--- config.mk ---
export PLATFORM = ihp-sg13g2
export DESIGN_NAME = gpio_apb_sequencer
export DESIGN_NICKNAME = d
export VERILOG_FILES = /design/src/rtl/gpio_seq_pkg.sv /design/src/rtl/gpio_apb_sequencer_apb.sv /design/src/rtl/gpio_apb_sequencer.sv
export SDC_FILE = /design/constraint.sdc
export NUM_CORES = 1
export LEC_CHECK = 0
export BUFFER_PORTS_ARGS = -buffer_cell sg13g2_buf_2
export CAP_MARGIN = 20
export CORE_UTILIZATION = 45
export DETAILED_ROUTE_END_ITERATION = 16
export PLACE_DENSITY = 0.68
export SLEW_MARGIN = 25
export SYNTH_ARGS = -nofsm -noshare
export SYNTH_HDL_FRONTEND = slang
export SYNTH_SLANG_ARGS = --single-unit
--- constraint.sdc ---
create_clock -name PCLK -period 4.2 [get_ports PCLK]
set_input_delay 0.84 -clock PCLK [delete_from_list [all_inputs] [get_ports PCLK]]
set_output_delay 0.84 -clock PCLK [all_outputs]
set_load 0.005 [all_outputs]
--- src/rtl/gpio_seq_pkg.sv ---
// Shared types and register map for the GPIO APB pattern sequencer.
// Holds sequencer/APB state encodings and completer register offsets.
package gpio_seq_pkg;

  typedef enum logic [2:0] {
    IDLE,
    CFG_SETUP,
    CFG_ACCESS,
    WAIT_TICK,
    RD_SETUP,
    RD_ACCESS,
    WR_SETUP,
    WR_ACCESS
  } seq_state_e;

  typedef enum logic [1:0] {
    APB_IDLE,
    APB_SETUP,
    APB_ACCESS
  } apb_state_e;

  typedef enum logic [1:0] {
    PAT_WALK,
    PAT_COUNT,
    PAT_TOGGLE,
    PAT_MIRROR
  } pat_mode_e;

  localparam logic [7:0] CFG_BASE     = 8'h00;
  localparam logic [7:0] GPIO_IN_OFF  = 8'h90;
  localparam logic [7:0] GPIO_OUT_OFF = 8'hA0;

endpackage

--- src/rtl/gpio_apb_sequencer_apb.sv ---
// APB3 master handshake: a one-cycle req launches setup then access
// until PREADY; request fields are registered so they stay stable.
module apb_master_fsm
  import gpio_seq_pkg::*;
(
  input  logic        PCLK,
  input  logic        PRESETN,
  input  logic        req_i,
  input  logic        write_i,
  input  logic [7:0]  addr_i,
  input  logic [31:0] wdata_i,
  output logic        done_o,
  output logic        slverr_o,
  output logic [31:0] rdata_o,
  output logic [7:0]  PADDR,
  output logic        PSEL,
  output logic        PENABLE,
  output logic        PWRITE,
  output logic [31:0] PWDATA,
  input  logic [31:0] PRDATA,
  input  logic        PREADY,
  input  logic        PSLVERR
);

  apb_state_e  state_q, state_d;
  logic [7:0]  paddr_q, paddr_d;
  logic [31:0] pwdata_q, pwdata_d;
  logic        pwrite_q, pwrite_d;

  always_ff @(posedge PCLK) begin
    if (!PRESETN) begin
      state_q  <= APB_IDLE;
      paddr_q  <= '0;
      pwdata_q <= '0;
      pwrite_q <= 1'b0;
    end else begin
      state_q  <= state_d;
      paddr_q  <= paddr_d;
      pwdata_q <= pwdata_d;
      pwrite_q <= pwrite_d;
    end
  end

  always_comb begin
    state_d  = state_q;
    paddr_d  = paddr_q;
    pwdata_d = pwdata_q;
    pwrite_d = pwrite_q;
    unique case (state_q)
      APB_IDLE: begin
        if (req_i) begin
          state_d  = APB_SETUP;
          paddr_d  = addr_i;
          pwdata_d = wdata_i;
          pwrite_d = write_i;
        end
      end
      APB_SETUP:  state_d = APB_ACCESS;
      APB_ACCESS: if (PREADY) state_d = APB_IDLE;
      default:    state_d = APB_IDLE;
    endcase
  end

  assign PSEL     = (state_q != APB_IDLE);
  assign PENABLE  = (state_q == APB_ACCESS);
  assign PADDR    = paddr_q;
  assign PWDATA   = pwdata_q;
  assign PWRITE   = pwrite_q;
  assign done_o   = PENABLE & PREADY;
  assign slverr_o = done_o & PSLVERR;
  assign rdata_o  = PRDATA;

endmodule

--- src/rtl/gpio_apb_sequencer.sv ---
// Configures GPIO pins over APB, then periodically reads GPIO_IN and
// writes the next output pattern to GPIO_OUT until stopped or errored.
module gpio_apb_sequencer
  import gpio_seq_pkg::*;
#(
  parameter int          IO_NUM   = 4,
  parameter int          TICK_DIV = 25000000,
  parameter logic [31:0] CFG_VAL  = 32'h0000_0005
) (
  input  logic              PCLK,
  input  logic              PRESETN,
  input  logic              start,
  input  logic              stop,
  input  logic [1:0]        mode,
  output logic              busy,
  output logic              err,
  output logic [IO_NUM-1:0] gpio_in_snap,
  output logic [7:0]        PADDR,
  output logic              PSEL,
  output logic              PENABLE,
  output logic              PWRITE,
  output logic [31:0]       PWDATA,
  input  logic [31:0]       PRDATA,
  input  logic              PREADY,
  input  logic              PSLVERR
);

  localparam logic [31:0] TICK_RELOAD = 32'(TICK_DIV - 1);
  localparam logic [5:0]  IDX_LAST    = 6'(IO_NUM - 1);

  seq_state_e        state_q, state_d;
  logic [5:0]        idx_q, idx_d;
  logic [31:0]       cnt_q, cnt_d;
  logic [IO_NUM-1:0] pat_q, pat_d;
  logic [IO_NUM-1:0] snap_q, snap_d;
  logic [IO_NUM-1:0] nxt;
  logic [1:0]        mode_q, mode_d;
  logic              err_q, err_d;
  logic              stop_q, stop_d;
  logic              stop_any;
  logic              req, req_write;
  logic [7:0]        req_addr;
  logic [31:0]       req_wdata;
  logic              done, slverr;
  logic [31:0]       rdata;
  logic              unused_rdata;

  function automatic logic [IO_NUM-1:0] next_pat(
    input logic [IO_NUM-1:0] p,
    input logic [1:0]        m,
    input logic [IO_NUM-1:0] s
  );
    next_pat = s;
    unique case (m)
      PAT_WALK:
        next_pat = (p == '0) ? IO_NUM'(1)
                 : ((p << 1) | (p >> (IO_NUM - 1)));
      PAT_COUNT:  next_pat = p + IO_NUM'(1);
      PAT_TOGGLE: next_pat = ~p;
      PAT_MIRROR: next_pat = s;
    endcase
  endfunction

  assign nxt          = next_pat(pat_q, mode_q, snap_q);
  assign stop_any     = stop_q | stop;
  assign unused_rdata = ^rdata;

  always_ff @(posedge PCLK) begin
    if (!PRESETN) begin
      state_q <= IDLE;
      idx_q   <= '0;
      cnt_q   <= '0;
      pat_q   <= '0;
      snap_q  <= '0;
      mode_q  <= '0;
      err_q   <= 1'b0;
      stop_q  <= 1'b0;
    end else begin
      state_q <= state_d;
      idx_q   <= idx_d;
      cnt_q   <= cnt_d;
      pat_q   <= pat_d;
      snap_q  <= snap_d;
      mode_q  <= mode_d;
      err_q   <= err_d;
      stop_q  <= stop_d;
    end
  end

  always_comb begin
    state_d   = state_q;
    idx_d     = idx_q;
    cnt_d     = cnt_q;
    pat_d     = pat_q;
    snap_d    = snap_q;
    mode_d    = mode_q;
    err_d     = err_q;
    stop_d    = stop_q;
    req       = 1'b0;
    req_write = 1'b0;
    req_addr  = '0;
    req_wdata = '0;
    if (state_q != IDLE && stop) stop_d = 1'b1;
    unique case (state_q)
      IDLE: begin
        if (start && !stop) begin
          state_d = CFG_SETUP;
          err_d   = 1'b0;
          idx_d   = '0;
        end
      end
      CFG_SETUP: begin
        req       = 1'b1;
        req_write = 1'b1;
        req_addr  = CFG_BASE + {idx_q, 2'b00};
        req_wdata = CFG_VAL;
        state_d   = CFG_ACCESS;
      end
      CFG_ACCESS: begin
        if (done) begin
          if (slverr) begin
            err_d   = 1'b1;
            state_d = IDLE;
          end else if (stop_any) begin
            state_d = IDLE;
          end else if (idx_q == IDX_LAST) begin
            state_d = WAIT_TICK;
            cnt_d   = TICK_RELOAD;
          end else begin
            idx_d   = idx_q + 6'd1;
            state_d = CFG_SETUP;
          end
        end
      end
      WAIT_TICK: begin
        if (stop_any) begin
          state_d = IDLE;
        end else if (cnt_q == '0) begin
          state_d = RD_SETUP;
          mode_d  = mode;
        end else begin
          cnt_d = cnt_q - 32'd1;
        end
      end
      RD_SETUP: begin
        req      = 1'b1;
        req_addr = GPIO_IN_OFF;
        state_d  = RD_ACCESS;
      end
      RD_ACCESS: begin
        if (done) begin
          if (slverr) begin
            err_d   = 1'b1;
            state_d = IDLE;
          end else begin
            snap_d  = rdata[IO_NUM-1:0];
            state_d = stop_any ? IDLE : WR_SETUP;
          end
        end
      end
      WR_SETUP: begin
        req       = 1'b1;
        req_write = 1'b1;
        req_addr  = GPIO_OUT_OFF;
        req_wdata = 32'(nxt);
        state_d   = WR_ACCESS;
      end
      WR_ACCESS: begin
        if (done) begin
          if (slverr) begin
            err_d   = 1'b1;
            state_d = IDLE;
          end else begin
            pat_d   = nxt;
            cnt_d   = TICK_RELOAD;
            state_d = stop_any ? IDLE : WAIT_TICK;
          end
        end
      end
      default: state_d = IDLE;
    endcase
    // a stop request is consumed by any return to IDLE
    if (state_d == IDLE) stop_d = 1'b0;
  end

  apb_master_fsm u_apb (
    .PCLK     (PCLK),
    .PRESETN  (PRESETN),
    .req_i    (req),
    .write_i  (req_write),
    .addr_i   (req_addr),
    .wdata_i  (req_wdata),
    .done_o   (done),
    .slverr_o (slverr),
    .rdata_o  (rdata),
    .PADDR    (PADDR),
    .PSEL     (PSEL),
    .PENABLE  (PENABLE),
    .PWRITE   (PWRITE),
    .PWDATA   (PWDATA),
    .PRDATA   (PRDATA),
    .PREADY   (PREADY),
    .PSLVERR  (PSLVERR)
  );

  assign busy         = (state_q != IDLE);
  assign err          = err_q;
  assign gpio_in_snap = snap_q;

endmodule
--- ihp-sg13g2_excerpts/config.mk ---
# Some lines of ihp-sg13g2/config.mk
# The design's config.mk overrides what is set with ?=.
export DONT_USE_CELLS += \
sg13g2_lgcp_1 \
sg13g2_sighold \
sg13g2_slgcp_1 \
sg13g2_dfrbp_2
export CORE_MARGIN ?= 17.5
export PLACE_DENSITY ?= 0.65
export MIN_ROUTING_LAYER    ?= Metal2
export MAX_ROUTING_LAYER    ?= Metal5
--- ihp-sg13g2_excerpts/tech.lef ---
# Some lines of ihp-sg13g2/lef/sg13g2_tech.lef
LAYER Metal2
  TYPE ROUTING ;
  DIRECTION VERTICAL ;
  PITCH 0.48 ;
  WIDTH 0.20 ;
END Metal2
LAYER Metal3
  TYPE ROUTING ;
  DIRECTION HORIZONTAL ;
  PITCH 0.42 ;
  WIDTH 0.20 ;
END Metal3
LAYER Metal4
  TYPE ROUTING ;
  DIRECTION VERTICAL ;
  PITCH 0.48 ;
  WIDTH 0.20 ;
END Metal4
LAYER Metal5
  TYPE ROUTING ;
  DIRECTION HORIZONTAL ;
  PITCH 0.42 ;
  WIDTH 0.20 ;
END Metal5
# Some lines of ihp-sg13g2/lef/sg13g2_stdcell.lef
SITE CoreSite
  CLASS CORE ;
  SIZE 0.48 BY 3.78 ;
END CoreSite
--- ihp-sg13g2_excerpts/setRC.tcl ---
# Some lines of ihp-sg13g2/setRC.tcl
# Resistance in kohm and capacitance in pF, per um of wire. Final timing uses extracted values instead.
set_layer_rc -layer Metal2 -resistance 2.53519E-03 -capacitance 1.69121E-04
set_layer_rc -layer Metal3 -resistance 1.54329E-03 -capacitance 1.82832E-04
set_layer_rc -layer Metal4 -resistance 6.31424E-04 -capacitance 1.66454E-04
set_layer_rc -layer Metal5 -resistance 6.84051E-04 -capacitance 8.57431E-05
set_wire_rc -signal -resistance 2.07259E-03 -capacitance 1.73072E-04
set_wire_rc -clock -resistance 2.48603E-03 -capacitance 1.44812E-04
--- ihp-sg13g2_excerpts/cells.lib ---
/* An excerpt, not the whole library; the values are those that the flow read. It holds, for a
   selection of cell families, the type with the most total area after synthesis of the first run.
   It also covers part of the worst setup path after layout of the first run. Some of that path's
   arcs have their delay table, with only the index points near the path's slews and loads. Of an
   arc's conditions, only those that set its delay on the path are kept. Further tables are
   examples, with their first few index points only. Everything else is left out. */
/* ihp-sg13g2/lib/sg13g2_stdcell_typ_1p20V_25C.lib */
library (sg13g2_stdcell_typ_1p20V_25C) {
  delay_model : table_lookup;
  capacitive_load_unit (1,pf);
  leakage_power_unit : "1pW";
  time_unit : "1ns";
  voltage_unit : "1V";
  nom_temperature : 25;
  nom_voltage : 1.2;
  operating_conditions (sg13g2_stdcell_typ_1p20V_25C) {
    process : 1;
    temperature : 25;
    voltage : 1.2;
  }
  lu_table_template (TIMING_DELAY_7x7ds1) {
    variable_1 : input_net_transition;
    variable_2 : total_output_net_capacitance;
  }
  power_lut_template (passive_POWER_7x1ds1) {
    variable_1 : input_transition_time;
  }
  cell (sg13g2_a21oi_1) {
    area : 9.072;
    cell_leakage_power : 114.477;
    pin (Y) {
      direction : "output";
      function : "!((A1*A2)+B1)";
    }
    pin (A1) {
      direction : "input";
      capacitance : 0.00301392;
    }
    pin (A2) {
      direction : "input";
      capacitance : 0.00304949;
    }
    pin (B1) {
      direction : "input";
      capacitance : 0.00287829;
    }
  }
  cell (sg13g2_a221oi_1) {
    area : 14.5152;
    pin (Y) {
      direction : "output";
      function : "!((A1*A2)+(B1*B2)+C1)";
      timing () {
        related_pin : "A2";
        timing_sense : negative_unate;
        timing_type : combinational;
        when : "(A1 * B1 * !B2 * !C1)";
        cell_rise (TIMING_DELAY_7x7ds1) {
          index_1 ("0.0186, 0.0966, 0.174");
          index_2 ("0.039, 0.0648");
          values ( \
            "0.455509, 0.682144", \
            "0.48724, 0.714417", \
            "0.510878, 0.738071" \
          );
        }
      }
    }
    pin (A1) {
      direction : "input";
      capacitance : 0.00296655;
    }
    pin (A2) {
      direction : "input";
      capacitance : 0.00300247;
    }
    pin (B1) {
      direction : "input";
      capacitance : 0.00292453;
    }
    pin (B2) {
      direction : "input";
      capacitance : 0.00302059;
    }
    pin (C1) {
      direction : "input";
      capacitance : 0.0028559;
    }
  }
  cell (sg13g2_and4_1) {
    area : 14.5152;
    pin (X) {
      direction : "output";
      function : "(A*B*C*D)";
      timing () {
        related_pin : "D";
        timing_sense : positive_unate;
        timing_type : combinational;
        cell_rise (TIMING_DELAY_7x7ds1) {
          index_1 ("0.0186, 0.0966, 0.174, 0.3294");
          index_2 ("0.001, 0.0234, 0.039");
          values ( \
            "0.139669, 0.222515, 0.268042", \
            "0.167619, 0.250848, 0.296248", \
            "0.188147, 0.272422, 0.317811", \
            "0.219707, 0.306693, 0.352879" \
          );
        }
      }
    }
    pin (A) {
      direction : "input";
      capacitance : 0.00236977;
    }
    pin (B) {
      direction : "input";
      capacitance : 0.00249579;
    }
    pin (C) {
      direction : "input";
      capacitance : 0.00249119;
    }
    pin (D) {
      direction : "input";
      capacitance : 0.00249915;
    }
  }
  cell (sg13g2_buf_1) {
    area : 7.2576;
    cell_leakage_power : 110.317;
    pin (X) {
      direction : "output";
      function : "A";
      timing () {
        related_pin : "A";
        timing_sense : positive_unate;
        timing_type : combinational;
        cell_rise (TIMING_DELAY_7x7ds1) {
          index_1 ("0.0966, 0.174, 0.3294, 0.6408, 1.263");
          index_2 ("0.0234, 0.039, 0.0648");
          values ( \
            "0.149228, 0.192875, 0.26469", \
            "0.170779, 0.214343, 0.286279", \
            "0.202704, 0.246186, 0.317797", \
            "0.249008, 0.292117, 0.363637", \
            "0.315172, 0.358203, 0.429152" \
          );
        }
      }
    }
    pin (A) {
      direction : "input";
      capacitance : 0.00226339;
    }
  }
  cell (sg13g2_dfrbpq_1) {
    area : 48.9888;
    cell_leakage_power : 510.516;
    pin (Q) {
      direction : "output";
      function : "IQ";
    }
    pin (CLK) {
      direction : "input";
      capacitance : 0.00276968;
      internal_power () {
        rise_power (passive_POWER_7x1ds1) {
          index_1 ("0.0186, 0.0966, 0.174");
          values ( \
            "0.0110468, 0.0106605, 0.0106869" \
          );
        }
      }
    }
    pin (D) {
      direction : "input";
      capacitance : 0.00141962;
    }
    pin (RESET_B) {
      direction : "input";
      capacitance : 0.00508666;
    }
    ff (IQ,IQN) {
      clear : "RESET_B'";
      clocked_on : "CLK";
      next_state : "D";
    }
  }
  cell (sg13g2_nand3_1) {
    area : 9.072;
    pin (Y) {
      direction : "output";
      function : "!(A*B*C)";
      timing () {
        related_pin : "A";
        timing_sense : negative_unate;
        timing_type : combinational;
        cell_fall (TIMING_DELAY_7x7ds1) {
          index_1 ("0.0186, 0.0966, 0.174");
          index_2 ("0.001, 0.0234");
          values ( \
            "0.0439296, 0.180243", \
            "0.0694206, 0.217081", \
            "0.0856332, 0.252329" \
          );
        }
      }
    }
    pin (A) {
      direction : "input";
      capacitance : 0.00287977;
    }
    pin (B) {
      direction : "input";
      capacitance : 0.00300949;
    }
    pin (C) {
      direction : "input";
      capacitance : 0.00297917;
    }
  }
  cell (sg13g2_nor2_1) {
    area : 7.2576;
    cell_leakage_power : 82.9235;
    pin (Y) {
      direction : "output";
      function : "!(A+B)";
    }
    pin (A) {
      direction : "input";
      capacitance : 0.00304068;
    }
    pin (B) {
      direction : "input";
      capacitance : 0.00291906;
    }
  }
  cell (sg13g2_nor4_2) {
    area : 21.7728;
    pin (Y) {
      direction : "output";
      function : "!(A+B+C+D)";
      timing () {
        related_pin : "C";
        timing_sense : negative_unate;
        timing_type : combinational;
        cell_fall (TIMING_DELAY_7x7ds1) {
          index_1 ("0.0186, 0.0966");
          index_2 ("0.001, 0.0468");
          values ( \
            "0.0275481, 0.0803355", \
            "0.0563988, 0.127426" \
          );
        }
      }
    }
    pin (A) {
      direction : "input";
      capacitance : 0.00575888;
    }
    pin (B) {
      direction : "input";
      capacitance : 0.00571716;
    }
    pin (C) {
      direction : "input";
      capacitance : 0.00567206;
    }
    pin (D) {
      direction : "input";
      capacitance : 0.00553397;
    }
  }
  cell (sg13g2_o21ai_1) {
    area : 9.072;
    cell_leakage_power : 126.64;
    pin (Y) {
      direction : "output";
      function : "!((A1+A2)*B1)";
    }
    pin (A1) {
      direction : "input";
      capacitance : 0.00337155;
    }
    pin (A2) {
      direction : "input";
      capacitance : 0.0033406;
    }
    pin (B1) {
      direction : "input";
      capacitance : 0.00320963;
    }
  }
}
== The excerpt's cells in the synthesized netlist of the first run ==
{| class="wikitable"
|+ Cells by type
! library cell !! number !! total area (sq um)
|-
| dfrbpq_1 || 66 || 3233.3
|-
| a21oi_1 || 49 || 444.5
|-
| buf_1 || 56 || 406.4
|-
| o21ai_1 || 42 || 381.0
|-
| nor2_1 || 47 || 341.1
|-
| a221oi_1 || 13 || 188.7
|-
| nand3_1 || 12 || 108.9
|-
| nor4_2 || 4 || 87.1
|-
| and4_1 || 5 || 72.6
|-
| types not in the excerpt (26) || 225 || 2209.6
|-
| total || 519 || 7473.1
|}

== Worst setup path after layout of the first run, arc by arc ==
Loads are pin plus wire capacitance. Wire resistance can move a delay away from a plain table lookup.

* Path type: in2reg
* Arrival at the input port: 0.8400 ns

{| class="wikitable"
|+ Arc by arc
! library cell !! arc !! edge in and out !! input wire delay (ns) !! input transition (ns) !! fanout !! output load (pF) !! arc delay (ns)
|-
| buf_2 || A -> X || fall -> fall || 0.0001 || 0.0001 || 4 || 0.0130 || 0.0684
|-
| or2_1 || B -> X || fall -> fall || 0.0001 || 0.0314 || 5 || 0.0262 || 0.1624
|-
| nor2_1 || B -> Y || fall -> rise || 0.0005 || 0.0931 || 3 || 0.0108 || 0.1201
|-
| nand3_1 || A -> Y || rise -> fall || 0.0000 || 0.1156 || 1 || 0.0051 || 0.1013
|-
| a221oi_1 || A2 -> Y || fall -> rise || 0.0000 || 0.0794 || 8 || 0.0428 || 0.5131
|-
| buf_1 || A -> X || rise -> rise || 0.0003 || 0.5795 || 7 || 0.0337 || 0.2681
|-
| buf_1 || A -> X || rise -> rise || 0.0005 || 0.1458 || 8 || 0.0404 || 0.2101
|-
| and4_1 || D -> X || rise -> rise || 0.0003 || 0.1700 || 1 || 0.0064 || 0.2072
|-
| nor4_2 || C -> Y || rise -> fall || 0.0000 || 0.0516 || 1 || 0.0019 || 0.0410
|}

* Data arrival time: 2.5335 ns
* Required time: 4.4139 ns
* Path slack: 1.8804 ns

==> impl_metrics.prom, run 1 <==
# TYPE chip_impl_metric gauge
chip_impl_metric{name="htree_levels",unit=""} 4
chip_impl_info{name="rsz0062_at_grt",value="no"} 1
chip_impl_metric{name="power.switching_fraction",unit="%"} 17.5
chip_impl_metric{name="metal4_usage",unit="%"} 0
chip_impl_info{name="most_numerous_cell_in_the_yosys_netlist",value="dfrbpq_1"} 1
chip_impl_metric{name="power.ir.vdd_worst",unit="V"} 0.00403
chip_impl_metric{name="gp_congestion",unit=""} 0.459
chip_impl_metric{name="period_needed",unit="ns"} 2.32
chip_impl_metric{name="ios",unit=""} 89
chip_impl_metric{name="placedCellCount",unit=""} 606
chip_impl_info{name="synth_top_cell_by_area",value="dfrbpq_1"} 1
chip_impl_info{name="timing.critical_path.slowest_stage_cell",value="a221oi_1"} 1
chip_impl_info{name="synth_ff_type",value="dfrbpq_1"} 1
chip_impl_metric{name="synthDominantCellAreaShare",unit="%"} 43.3
chip_impl_metric{name="crit_path_max_fanout",unit=""} 8
chip_impl_metric{name="grt_util_metal3",unit="%"} 10.7
chip_impl_metric{name="drt-total-wl",unit="um"} 13600
chip_impl_metric{name="layout.core_utilization",unit="%"} 53.6
chip_impl_metric{name="final_ant_viol_nets",unit=""} 0
chip_impl_metric{name="post_synth.cell_area_avg",unit="sq um"} 14.4
chip_impl_metric{name="grt_util_metal2",unit="%"} 18.3
chip_impl_metric{name="grt_overflow_total",unit=""} 0
chip_impl_metric{name="final_hold_viol_count",unit=""} 0
chip_impl_metric{name="final_layout_size_suffix_gt1_share",unit="%"} 9.89
chip_impl_metric{name="synthesis.area",unit="sq um"} 7470
chip_impl_info{name="synthTopCellsByCount",value="dfrbpq_1 (66), buf_1 (56), a21oi_1 (49)"} 1
chip_impl_metric{name="grt_antenna_before_repair",unit=""} 0
chip_impl_metric{name="proportion_of_power_drawn_by_flip_flops_and_latches",unit="%"} 60.4
chip_impl_metric{name="placement.cell_area",unit="sq um"} 8100
chip_impl_metric{name="pwr-share-comb",unit="%"} 5.7
chip_impl_metric{name="cts.clk_slew.worst_paths",unit="ns"} 0.03
chip_impl_metric{name="grt_start_max_net_pins",unit=""} 17
chip_impl_metric{name="drt_pass1_iterations",unit=""} 4
chip_impl_metric{name="p_leak",unit="nW"} 496
chip_impl_metric{name="p_int",unit="mW"} 1.19
chip_impl_metric{name="p_per_area",unit="nW/um^2"} 168
chip_impl_metric{name="clock_latency",unit="ns"} 0.34
chip_impl_metric{name="ctsLongestPathBuffers",unit=""} 2
chip_impl_metric{name="tightestPinTransition",unit="ns"} 0.580
chip_impl_info{name="grt-busiest-layer",value="Metal2"} 1
chip_impl_metric{name="yosysSeqAreaShare",unit="%"} 43.3
chip_impl_metric{name="route.vias.total",unit=""} 3675
chip_impl_metric{name="drt_iter0_markers",unit=""} 192
chip_impl_metric{name="number_of_clock_buffers_inserted_by_tritoncts",unit=""} 17
chip_impl_metric{name="total_switching_power",unit="uW"} 251
chip_impl_metric{name="clock_skew",unit="ns"} 0.00495
chip_impl_metric{name="port-buffer-count",unit=""} 30
chip_impl_info{name="cell_by_cell_trace_of_the_critical_path",value="buf_2 > or2_1 > nor2_1 > nand3_1 > a221oi_1 > buf_1 > buf_1 > and4_1 > nor4_2"} 1
chip_impl_info{name="clockRootBuffer",value="buf_4"} 1
chip_impl_metric{name="cts_sinks",unit=""} 66
chip_impl_info{name="cts_tree",value="built"} 1
chip_impl_metric{name="n_antenna_cell",unit=""} 0
chip_impl_metric{name="synthToLayoutAreaGrowth",unit="%"} 14.6
chip_impl_metric{name="cp.buffers_inverters",unit=""} 3
chip_impl_metric{name="worst_slew_margin_rel",unit="%"} 76.9
chip_impl_metric{name="post_cts.repair.setup_buffers",unit=""} 0
chip_impl_metric{name="count_of_mapped_cells_out_of_synthesis",unit=""} 519
chip_impl_metric{name="setup-tns-final",unit="ns"} 0
chip_impl_info{name="crit_path_end_kind",value="flip-flop"} 1
chip_impl_metric{name="critPathArrivalTime",unit="ns"} 2.53
chip_impl_info{name="setup.worst_path.start_class",value="input pin"} 1
chip_impl_metric{name="maxCapViolCount",unit=""} 0
chip_impl_info{name="synth_area_leaders",value="dfrbpq_1 (43%), a21oi_1 (5.9%), buf_1 (5.4%)"} 1
chip_impl_metric{name="grt_usage",unit="%"} 7.03
chip_impl_info{name="status",value="finished with violations"} 1
chip_impl_metric{name="drt_drc_violations_left",unit=""} 0
chip_impl_metric{name="post-route-period-util",unit="%"} 55.2
chip_impl_metric{name="viasPerCell",unit=""} 5.77
chip_impl_metric{name="vias_in_the_first_global_route",unit=""} 3501
chip_impl_metric{name="die_height",unit="um"} 164
chip_impl_info{name="violations",value="max-fanout violations"} 1
chip_impl_metric{name="timing.critical_path.required",unit="ns"} 4.41
chip_impl_metric{name="finish.net_count",unit=""} 665
chip_impl_metric{name="share_clk_of_total_power",unit="%"} 33.9
chip_impl_metric{name="tapCellCount",unit=""} 0
chip_impl_metric{name="die_width",unit="um"} 164
chip_impl_metric{name="grt_pass1_wl",unit="um"} 21900
chip_impl_info{name="min-delay-path-class",value="reg2reg"} 1
chip_impl_metric{name="fanout_violations",unit=""} 1
chip_impl_metric{name="cts_hold_buf",unit=""} 0
chip_impl_metric{name="fp.coreArea",unit="sq um"} 16000
chip_impl_metric{name="final_cell_area",unit="sq um"} 8570
chip_impl_metric{name="setup-violations-final",unit=""} 0
chip_impl_metric{name="routedWlPerCell",unit="um"} 21.4
chip_impl_metric{name="hpwl",unit="um"} 10600
chip_impl_metric{name="worst_path_largest_cell_delay",unit="ns"} 0.51
chip_impl_info{name="timing.critical_path.max_delay_family",value="simple AND/OR/NAND/NOR gates"} 1
chip_impl_metric{name="floorplan.rows",unit=""} 33
chip_impl_metric{name="timing.final.max_slew_violations",unit=""} 0
chip_impl_metric{name="yosys_warnings",unit=""} 1
chip_impl_info{name="setup.worst_path.class",value="in2reg"} 1
chip_impl_metric{name="max_clock_freq",unit="MHz"} 431
chip_impl_metric{name="synth_seq_cells",unit=""} 66
chip_impl_metric{name="start_util",unit="%"} 46.7
chip_impl_metric{name="cts_resized",unit=""} 0
chip_impl_metric{name="synth.distinct_cells",unit=""} 35
chip_impl_metric{name="finish.cell_count_without_fillers",unit=""} 637
chip_impl_info{name="crit_path_top_cell_by_count",value="buf_1"} 1
chip_impl_metric{name="die_area",unit="sq um"} 26900
routing by layer:
| layer | vias to the layer above | part of all wire [%] | wire length [um] |
|---|---|---|---|
| Metal1 | 1951 | - | - |
| Metal5 | - | 0.051 | 7 |
| Metal4 | 2 | 1.9 | 257 |
| Metal2 | 1652 | 56 | 7580 |
| Metal3 | 70 | 42 | 5760 |
sequential cells by signal, indices dropped and copies added, names as in the netlist:
signal / cells
err: 1
mode_q: 2
pat_q: 4
u_apb.state_q: 2
cnt_q: 32
u_apb.PADDR: 6
u_apb.PWDATA: 4
gpio_in_snap: 4
idx_q: 6
u_apb.PWRITE: 1
stop_q: 1
state_q: 3
final timing paths:
path | start | to | slack, ns | cells past startpoint
min | cnt_q[31]$_SDFFE_PN0P_ | cnt_q[31]$_SDFFE_PN0P_ | 0.29 | 2
max | stop | cnt_q[2]$_SDFFE_PN0P_ | 1.88 | 9
min reg2reg | cnt_q[31]$_SDFFE_PN0P_ | cnt_q[31]$_SDFFE_PN0P_ | 0.29 | 2
max reg2reg | idx_q[2]$_SDFFE_PN0P_ | cnt_q[2]$_SDFFE_PN0P_ | 2.11 | 8
power by group through the flow:
stage	combinational [mW]	clock (mW)	sequential, mW
finish	0.0822	0.487	0.868
CTS	0.0802	0.498	0.867
global route	0.0936	0.529	0.868
global placement	0.0783	0	0.876
floorplan	0.0653	0	0.874
detailed placement	0.0799	0	0.876
cell type report:
cell class / count / area [sq um]
Clock inverter: 14 / 76.2
Fill cell: 917 / 7420
Tie cell: 96 / 697
Timing Repair Buffer: 57 / 468
Clock buffer: 17 / 392
Multi-Input combinational cell: 357 / 3540
Inverter: 30 / 163
Sequential cell: 66 / 3230
through the flow:
stage | hold WS, ns | power (mW) | setup slack, ns
finish | 0.288 | 1.44 | 1.88
floorplan | 0.257 | 0.939 | 2.28
global route | 0.307 | 1.49 | 1.75
detailed placement | 0.284 | 0.956 | 1.55
CTS | 0.293 | 1.45 | 1.89
global placement | 0.274 | 0.954 | 1.58
tightest hold or removal path, delay by kind of cell (launching register included):
| family | cells | cell delay (ns) |
|---|---|---|
| AO/OA/AOI/OAI | 1 | 0.03 |
| AND/OR/NAND/NOR | 1 | 0.04 |
| flip-flops | 1 | 0.19 |
cell families (layout without fill, tap and decap cells):
group / after synthesis / count (layout) / share of synthesized area [%]
and+or+nand+nor: 218 / 218 / 27.7
muxes: 2 / 2 / 0.486
DFF: 66 / 66 / 43.3
AOI/OAI and AO/OA: 130 / 130 / 17.8
other: 2 / 96 / 0.194
xor gates and xnor gates: 7 / 7 / 1.36
buffers and inverters: 94 / 118 / 9.20
layout by cell type, fill, tap and decap left out, drive strengths merged, types with 13 or more instances in the layout:
cell / count
buf: 74
dfrbpq: 66
tiehi: 66
a21oi: 51
nor2: 50
inv: 44
o21ai: 42
nand2: 38
tielo: 30
nor3: 23
nand2b: 17
a21o: 14
and2: 13
a221oi: 13
nor4: 13
Note: power is estimated with default switching activity, not from simulation.
==> run 2, diff against run 1 <==
==> constraint.sdc (replaced) <==
create_clock -name PCLK -period 2.4 [get_ports PCLK]
set_input_delay 0.48 -clock PCLK [delete_from_list [all_inputs] [get_ports PCLK]]
set_output_delay 0.48 -clock PCLK [all_outputs]
set_load 0.005 [all_outputs]
==> run 2 against run 1 <==
Effect of this change:
- largest cell class unchanged
- critical path type is now reg2reg
- sequential share of layout area shrank 0.064 points
- the run still ends with max-fanout violations unresolved
- clock skew rose by 0.0047 ns
- critical endpoint is now cnt_q[5]$_SDFFE_PN0P_
- power up 76%
==> impl_metrics.prom, run 2 (same netlist as run 1, synthesis figures left out) <==
# TYPE chip_impl_metric gauge
chip_impl_metric{name="wire_length_the_detailed_router_placed_on_metal2",unit="um"} 7890
chip_impl_metric{name="fp.coreArea",unit="sq um"} 16000
chip_impl_metric{name="hpwl",unit="um"} 10700
chip_impl_metric{name="vias_in_the_first_global_route",unit=""} 3639
chip_impl_info{name="setup.worst_path.start_class",value="flip-flop"} 1
chip_impl_metric{name="maxCapViolCount",unit=""} 0
chip_impl_metric{name="cp.buffers_inverters",unit=""} 1
chip_impl_metric{name="cts_sinks",unit=""} 66
chip_impl_metric{name="setup-tns-final",unit="ns"} 0
chip_impl_metric{name="grt_antenna_before_repair",unit=""} 0
chip_impl_metric{name="start_util",unit="%"} 46.7
chip_impl_metric{name="drt-total-wl",unit="um"} 14100
chip_impl_info{name="setup.worst_path.class",value="reg2reg"} 1
chip_impl_info{name="timing.critical_path.max_delay_family",value="simple AND/OR/NAND/NOR gates"} 1
chip_impl_info{name="min-delay-path-class",value="reg2reg"} 1
chip_impl_info{name="clockRootBuffer",value="buf_4"} 1
chip_impl_metric{name="p_leak",unit="nW"} 492
chip_impl_metric{name="final_layout_size_suffix_gt1_share",unit="%"} 9.86
chip_impl_metric{name="final_ant_viol_nets",unit=""} 0
chip_impl_metric{name="critPathArrivalTime",unit="ns"} 2.01
chip_impl_metric{name="drt_drc_violations_left",unit=""} 0
chip_impl_metric{name="period_needed",unit="ns"} 1.80
chip_impl_metric{name="rr_worst_depth",unit=""} 7
chip_impl_metric{name="timing.critical_path.required",unit="ns"} 2.61
chip_impl_metric{name="finalHoldWorstSlack",unit="ns"} 0.286
chip_impl_metric{name="grt_overflow_total",unit=""} 0
chip_impl_metric{name="tapCellCount",unit=""} 0
chip_impl_metric{name="clock_skew",unit="ns"} 0.00964
chip_impl_metric{name="synthToLayoutAreaGrowth",unit="%"} 14.8
chip_impl_metric{name="p_per_area",unit="nW/um^2"} 294
chip_impl_metric{name="finish.cell_count_without_fillers",unit=""} 639
chip_impl_info{name="cts_tree",value="built"} 1
chip_impl_metric{name="power.ir.vdd_worst",unit="V"} 0.00379
chip_impl_metric{name="final_hold_viol_count",unit=""} 0
chip_impl_metric{name="crit_path_max_fanout",unit=""} 7
chip_impl_metric{name="viasPerCell",unit=""} 5.73
chip_impl_metric{name="setup-violations-final",unit=""} 0
chip_impl_metric{name="placedCellCount",unit=""} 608
chip_impl_metric{name="layout.core_utilization",unit="%"} 53.7
chip_impl_metric{name="worst_path_largest_cell_delay",unit="ns"} 0.35
chip_impl_metric{name="route.vias.total",unit=""} 3664
chip_impl_metric{name="nFillCells",unit=""} 941
chip_impl_info{name="cell_by_cell_trace_of_the_critical_path",value="or4_1 > or4_1 > or3_1 > o21ai_1 > buf_1 > o21ai_1 > a21oi_1"} 1
chip_impl_metric{name="tightestPinTransition",unit="ns"} 0.417
chip_impl_metric{name="port-buffer-count",unit=""} 30
chip_impl_metric{name="grt_pass1_wl",unit="um"} 22700
chip_impl_metric{name="floorplan.rows",unit=""} 33
chip_impl_metric{name="gp_congestion",unit=""} 0.454
chip_impl_metric{name="fanout_violations",unit=""} 1
chip_impl_metric{name="die_width",unit="um"} 164
chip_impl_metric{name="hold_depth",unit=""} 2
chip_impl_metric{name="max_clock_freq",unit="MHz"} 557
chip_impl_metric{name="finish.net_count",unit=""} 667
chip_impl_info{name="most-common-layout-cells",value="dfrbpq_1 (66), tiehi (66), a21oi_1 (49)"} 1
chip_impl_metric{name="cts_resized",unit=""} 0
chip_impl_metric{name="cts.clk_slew.worst_paths",unit="ns"} 0.03
chip_impl_metric{name="number_of_clock_buffers_inserted_by_tritoncts",unit=""} 17
chip_impl_info{name="status",value="finished with violations"} 1
chip_impl_metric{name="htree_levels",unit=""} 4
chip_impl_metric{name="n_antenna_cell",unit=""} 0
chip_impl_metric{name="post_cts.repair.setup_buffers",unit=""} 0
chip_impl_info{name="crit_path_end_kind",value="flip-flop"} 1
chip_impl_metric{name="ios",unit=""} 89
chip_impl_metric{name="metal3_wirelength",unit="um"} 5860
chip_impl_metric{name="route.metal4.wl",unit="um"} 300
chip_impl_metric{name="drt_iter0_markers",unit=""} 325
chip_impl_metric{name="post-route-period-util",unit="%"} 74.8
chip_impl_metric{name="worst_slew_margin_rel",unit="%"} 83.4
chip_impl_metric{name="crit_cells",unit=""} 7
chip_impl_metric{name="drt_pass1_iterations",unit=""} 4
chip_impl_metric{name="timing.final.max_slew_violations",unit=""} 0
chip_impl_metric{name="cts_hold_buf",unit=""} 0
chip_impl_info{name="registers.top_by_ff_count",value="cnt_q"} 1
chip_impl_info{name="timing.critical_path.slowest_stage_cell",value="o21ai_1"} 1
chip_impl_metric{name="die_area",unit="sq um"} 26900
chip_impl_metric{name="ctsLongestPathBuffers",unit=""} 2
chip_impl_metric{name="die_height",unit="um"} 164
chip_impl_metric{name="largest_register_ff_count",unit=""} 32
chip_impl_metric{name="power",unit="mW"} 2.53
chip_impl_metric{name="clock_latency",unit="ns"} 0.34
chip_impl_metric{name="grt_usage",unit="%"} 7.36
chip_impl_info{name="rsz0062_at_grt",value="no"} 1
chip_impl_info{name="violations",value="max-fanout violations"} 1
chip_impl_metric{name="grt_start_max_net_pins",unit=""} 17
chip_impl_metric{name="routedWlPerCell",unit="um"} 22.0
## run 2: cell count changes in the layout (fill, tap and decap cells not counted), sizes merged
cell	previous run	this run
buf	74	76
## run 2: final timing paths
| path | from | to | slack, ns |
|---|---|---|---|
| worst min-delay path | cnt_q[31]$_SDFFE_PN0P_ | cnt_q[31]$_SDFFE_PN0P_ | 0.29 |
| worst max-delay path | cnt_q[0]$_SDFFE_PN0P_ | cnt_q[5]$_SDFFE_PN0P_ | 0.60 |
| worst min register to register | cnt_q[31]$_SDFFE_PN0P_ | cnt_q[31]$_SDFFE_PN0P_ | 0.29 |
| worst max register to register | cnt_q[0]$_SDFFE_PN0P_ | cnt_q[5]$_SDFFE_PN0P_ | 0.60 |
## run 2: through the flow
stage / setup WS (ns) / cell area [sq um]
3_3_place_gp: 0.534 / 8110
3_5_place_dp: 0.489 / 8110
6_report: 0.605 / 8580
2_1_floorplan: 0.844 / 8160
4_1_cts: 0.612 / 8580
5_1_grt: 0.488 / 8580
## run 2: layout make-up
cell class | instances | area, sq um | share of cell area [%]
multi-input cells | 357 | 3540 | 41.2
repair buffers | 59 | 483 | 5.62
clock buffers | 17 | 392 | 4.57
inverters | 30 | 163 | 1.90
flip-flops and latches | 66 | 3230 | 37.7
clock inverters | 14 | 76.2 | 0.888
tie cells | 96 | 697 | 8.12
## run 2: per-layer routing
| layer | vias up | share of wire [%] | global-route usage [%] |
|---|---|---|---|
| Metal5 | - | 0 | 0 |
| Metal4 | 0 | 2.1 | 0.119 |
| Metal3 | 59 | 42 | 11.0 |
| Metal2 | 1649 | 56 | 19.3 |
| Metal1 | 1956 | - | - |
## run 2: power by group
| part | switching, mW | internal (mW) | total [mW] |
|---|---|---|---|
| registers | 0.0111 | 1.51 | 1.52 |
| logic | 0.0972 | 0.0472 | 0.144 |
| clock network | 0.342 | 0.520 | 0.863 |
## run 2: worst reg2reg max path, delay by kind of cell (launching register included)
family / cells / stage delay [ns]
AND/OR/NAND/NOR: 3 / 0.68
AO/OA/AOI/OAI: 3 / 0.53
buffers and inverters: 1 / 0.24
flip-flops: 1 / 0.23
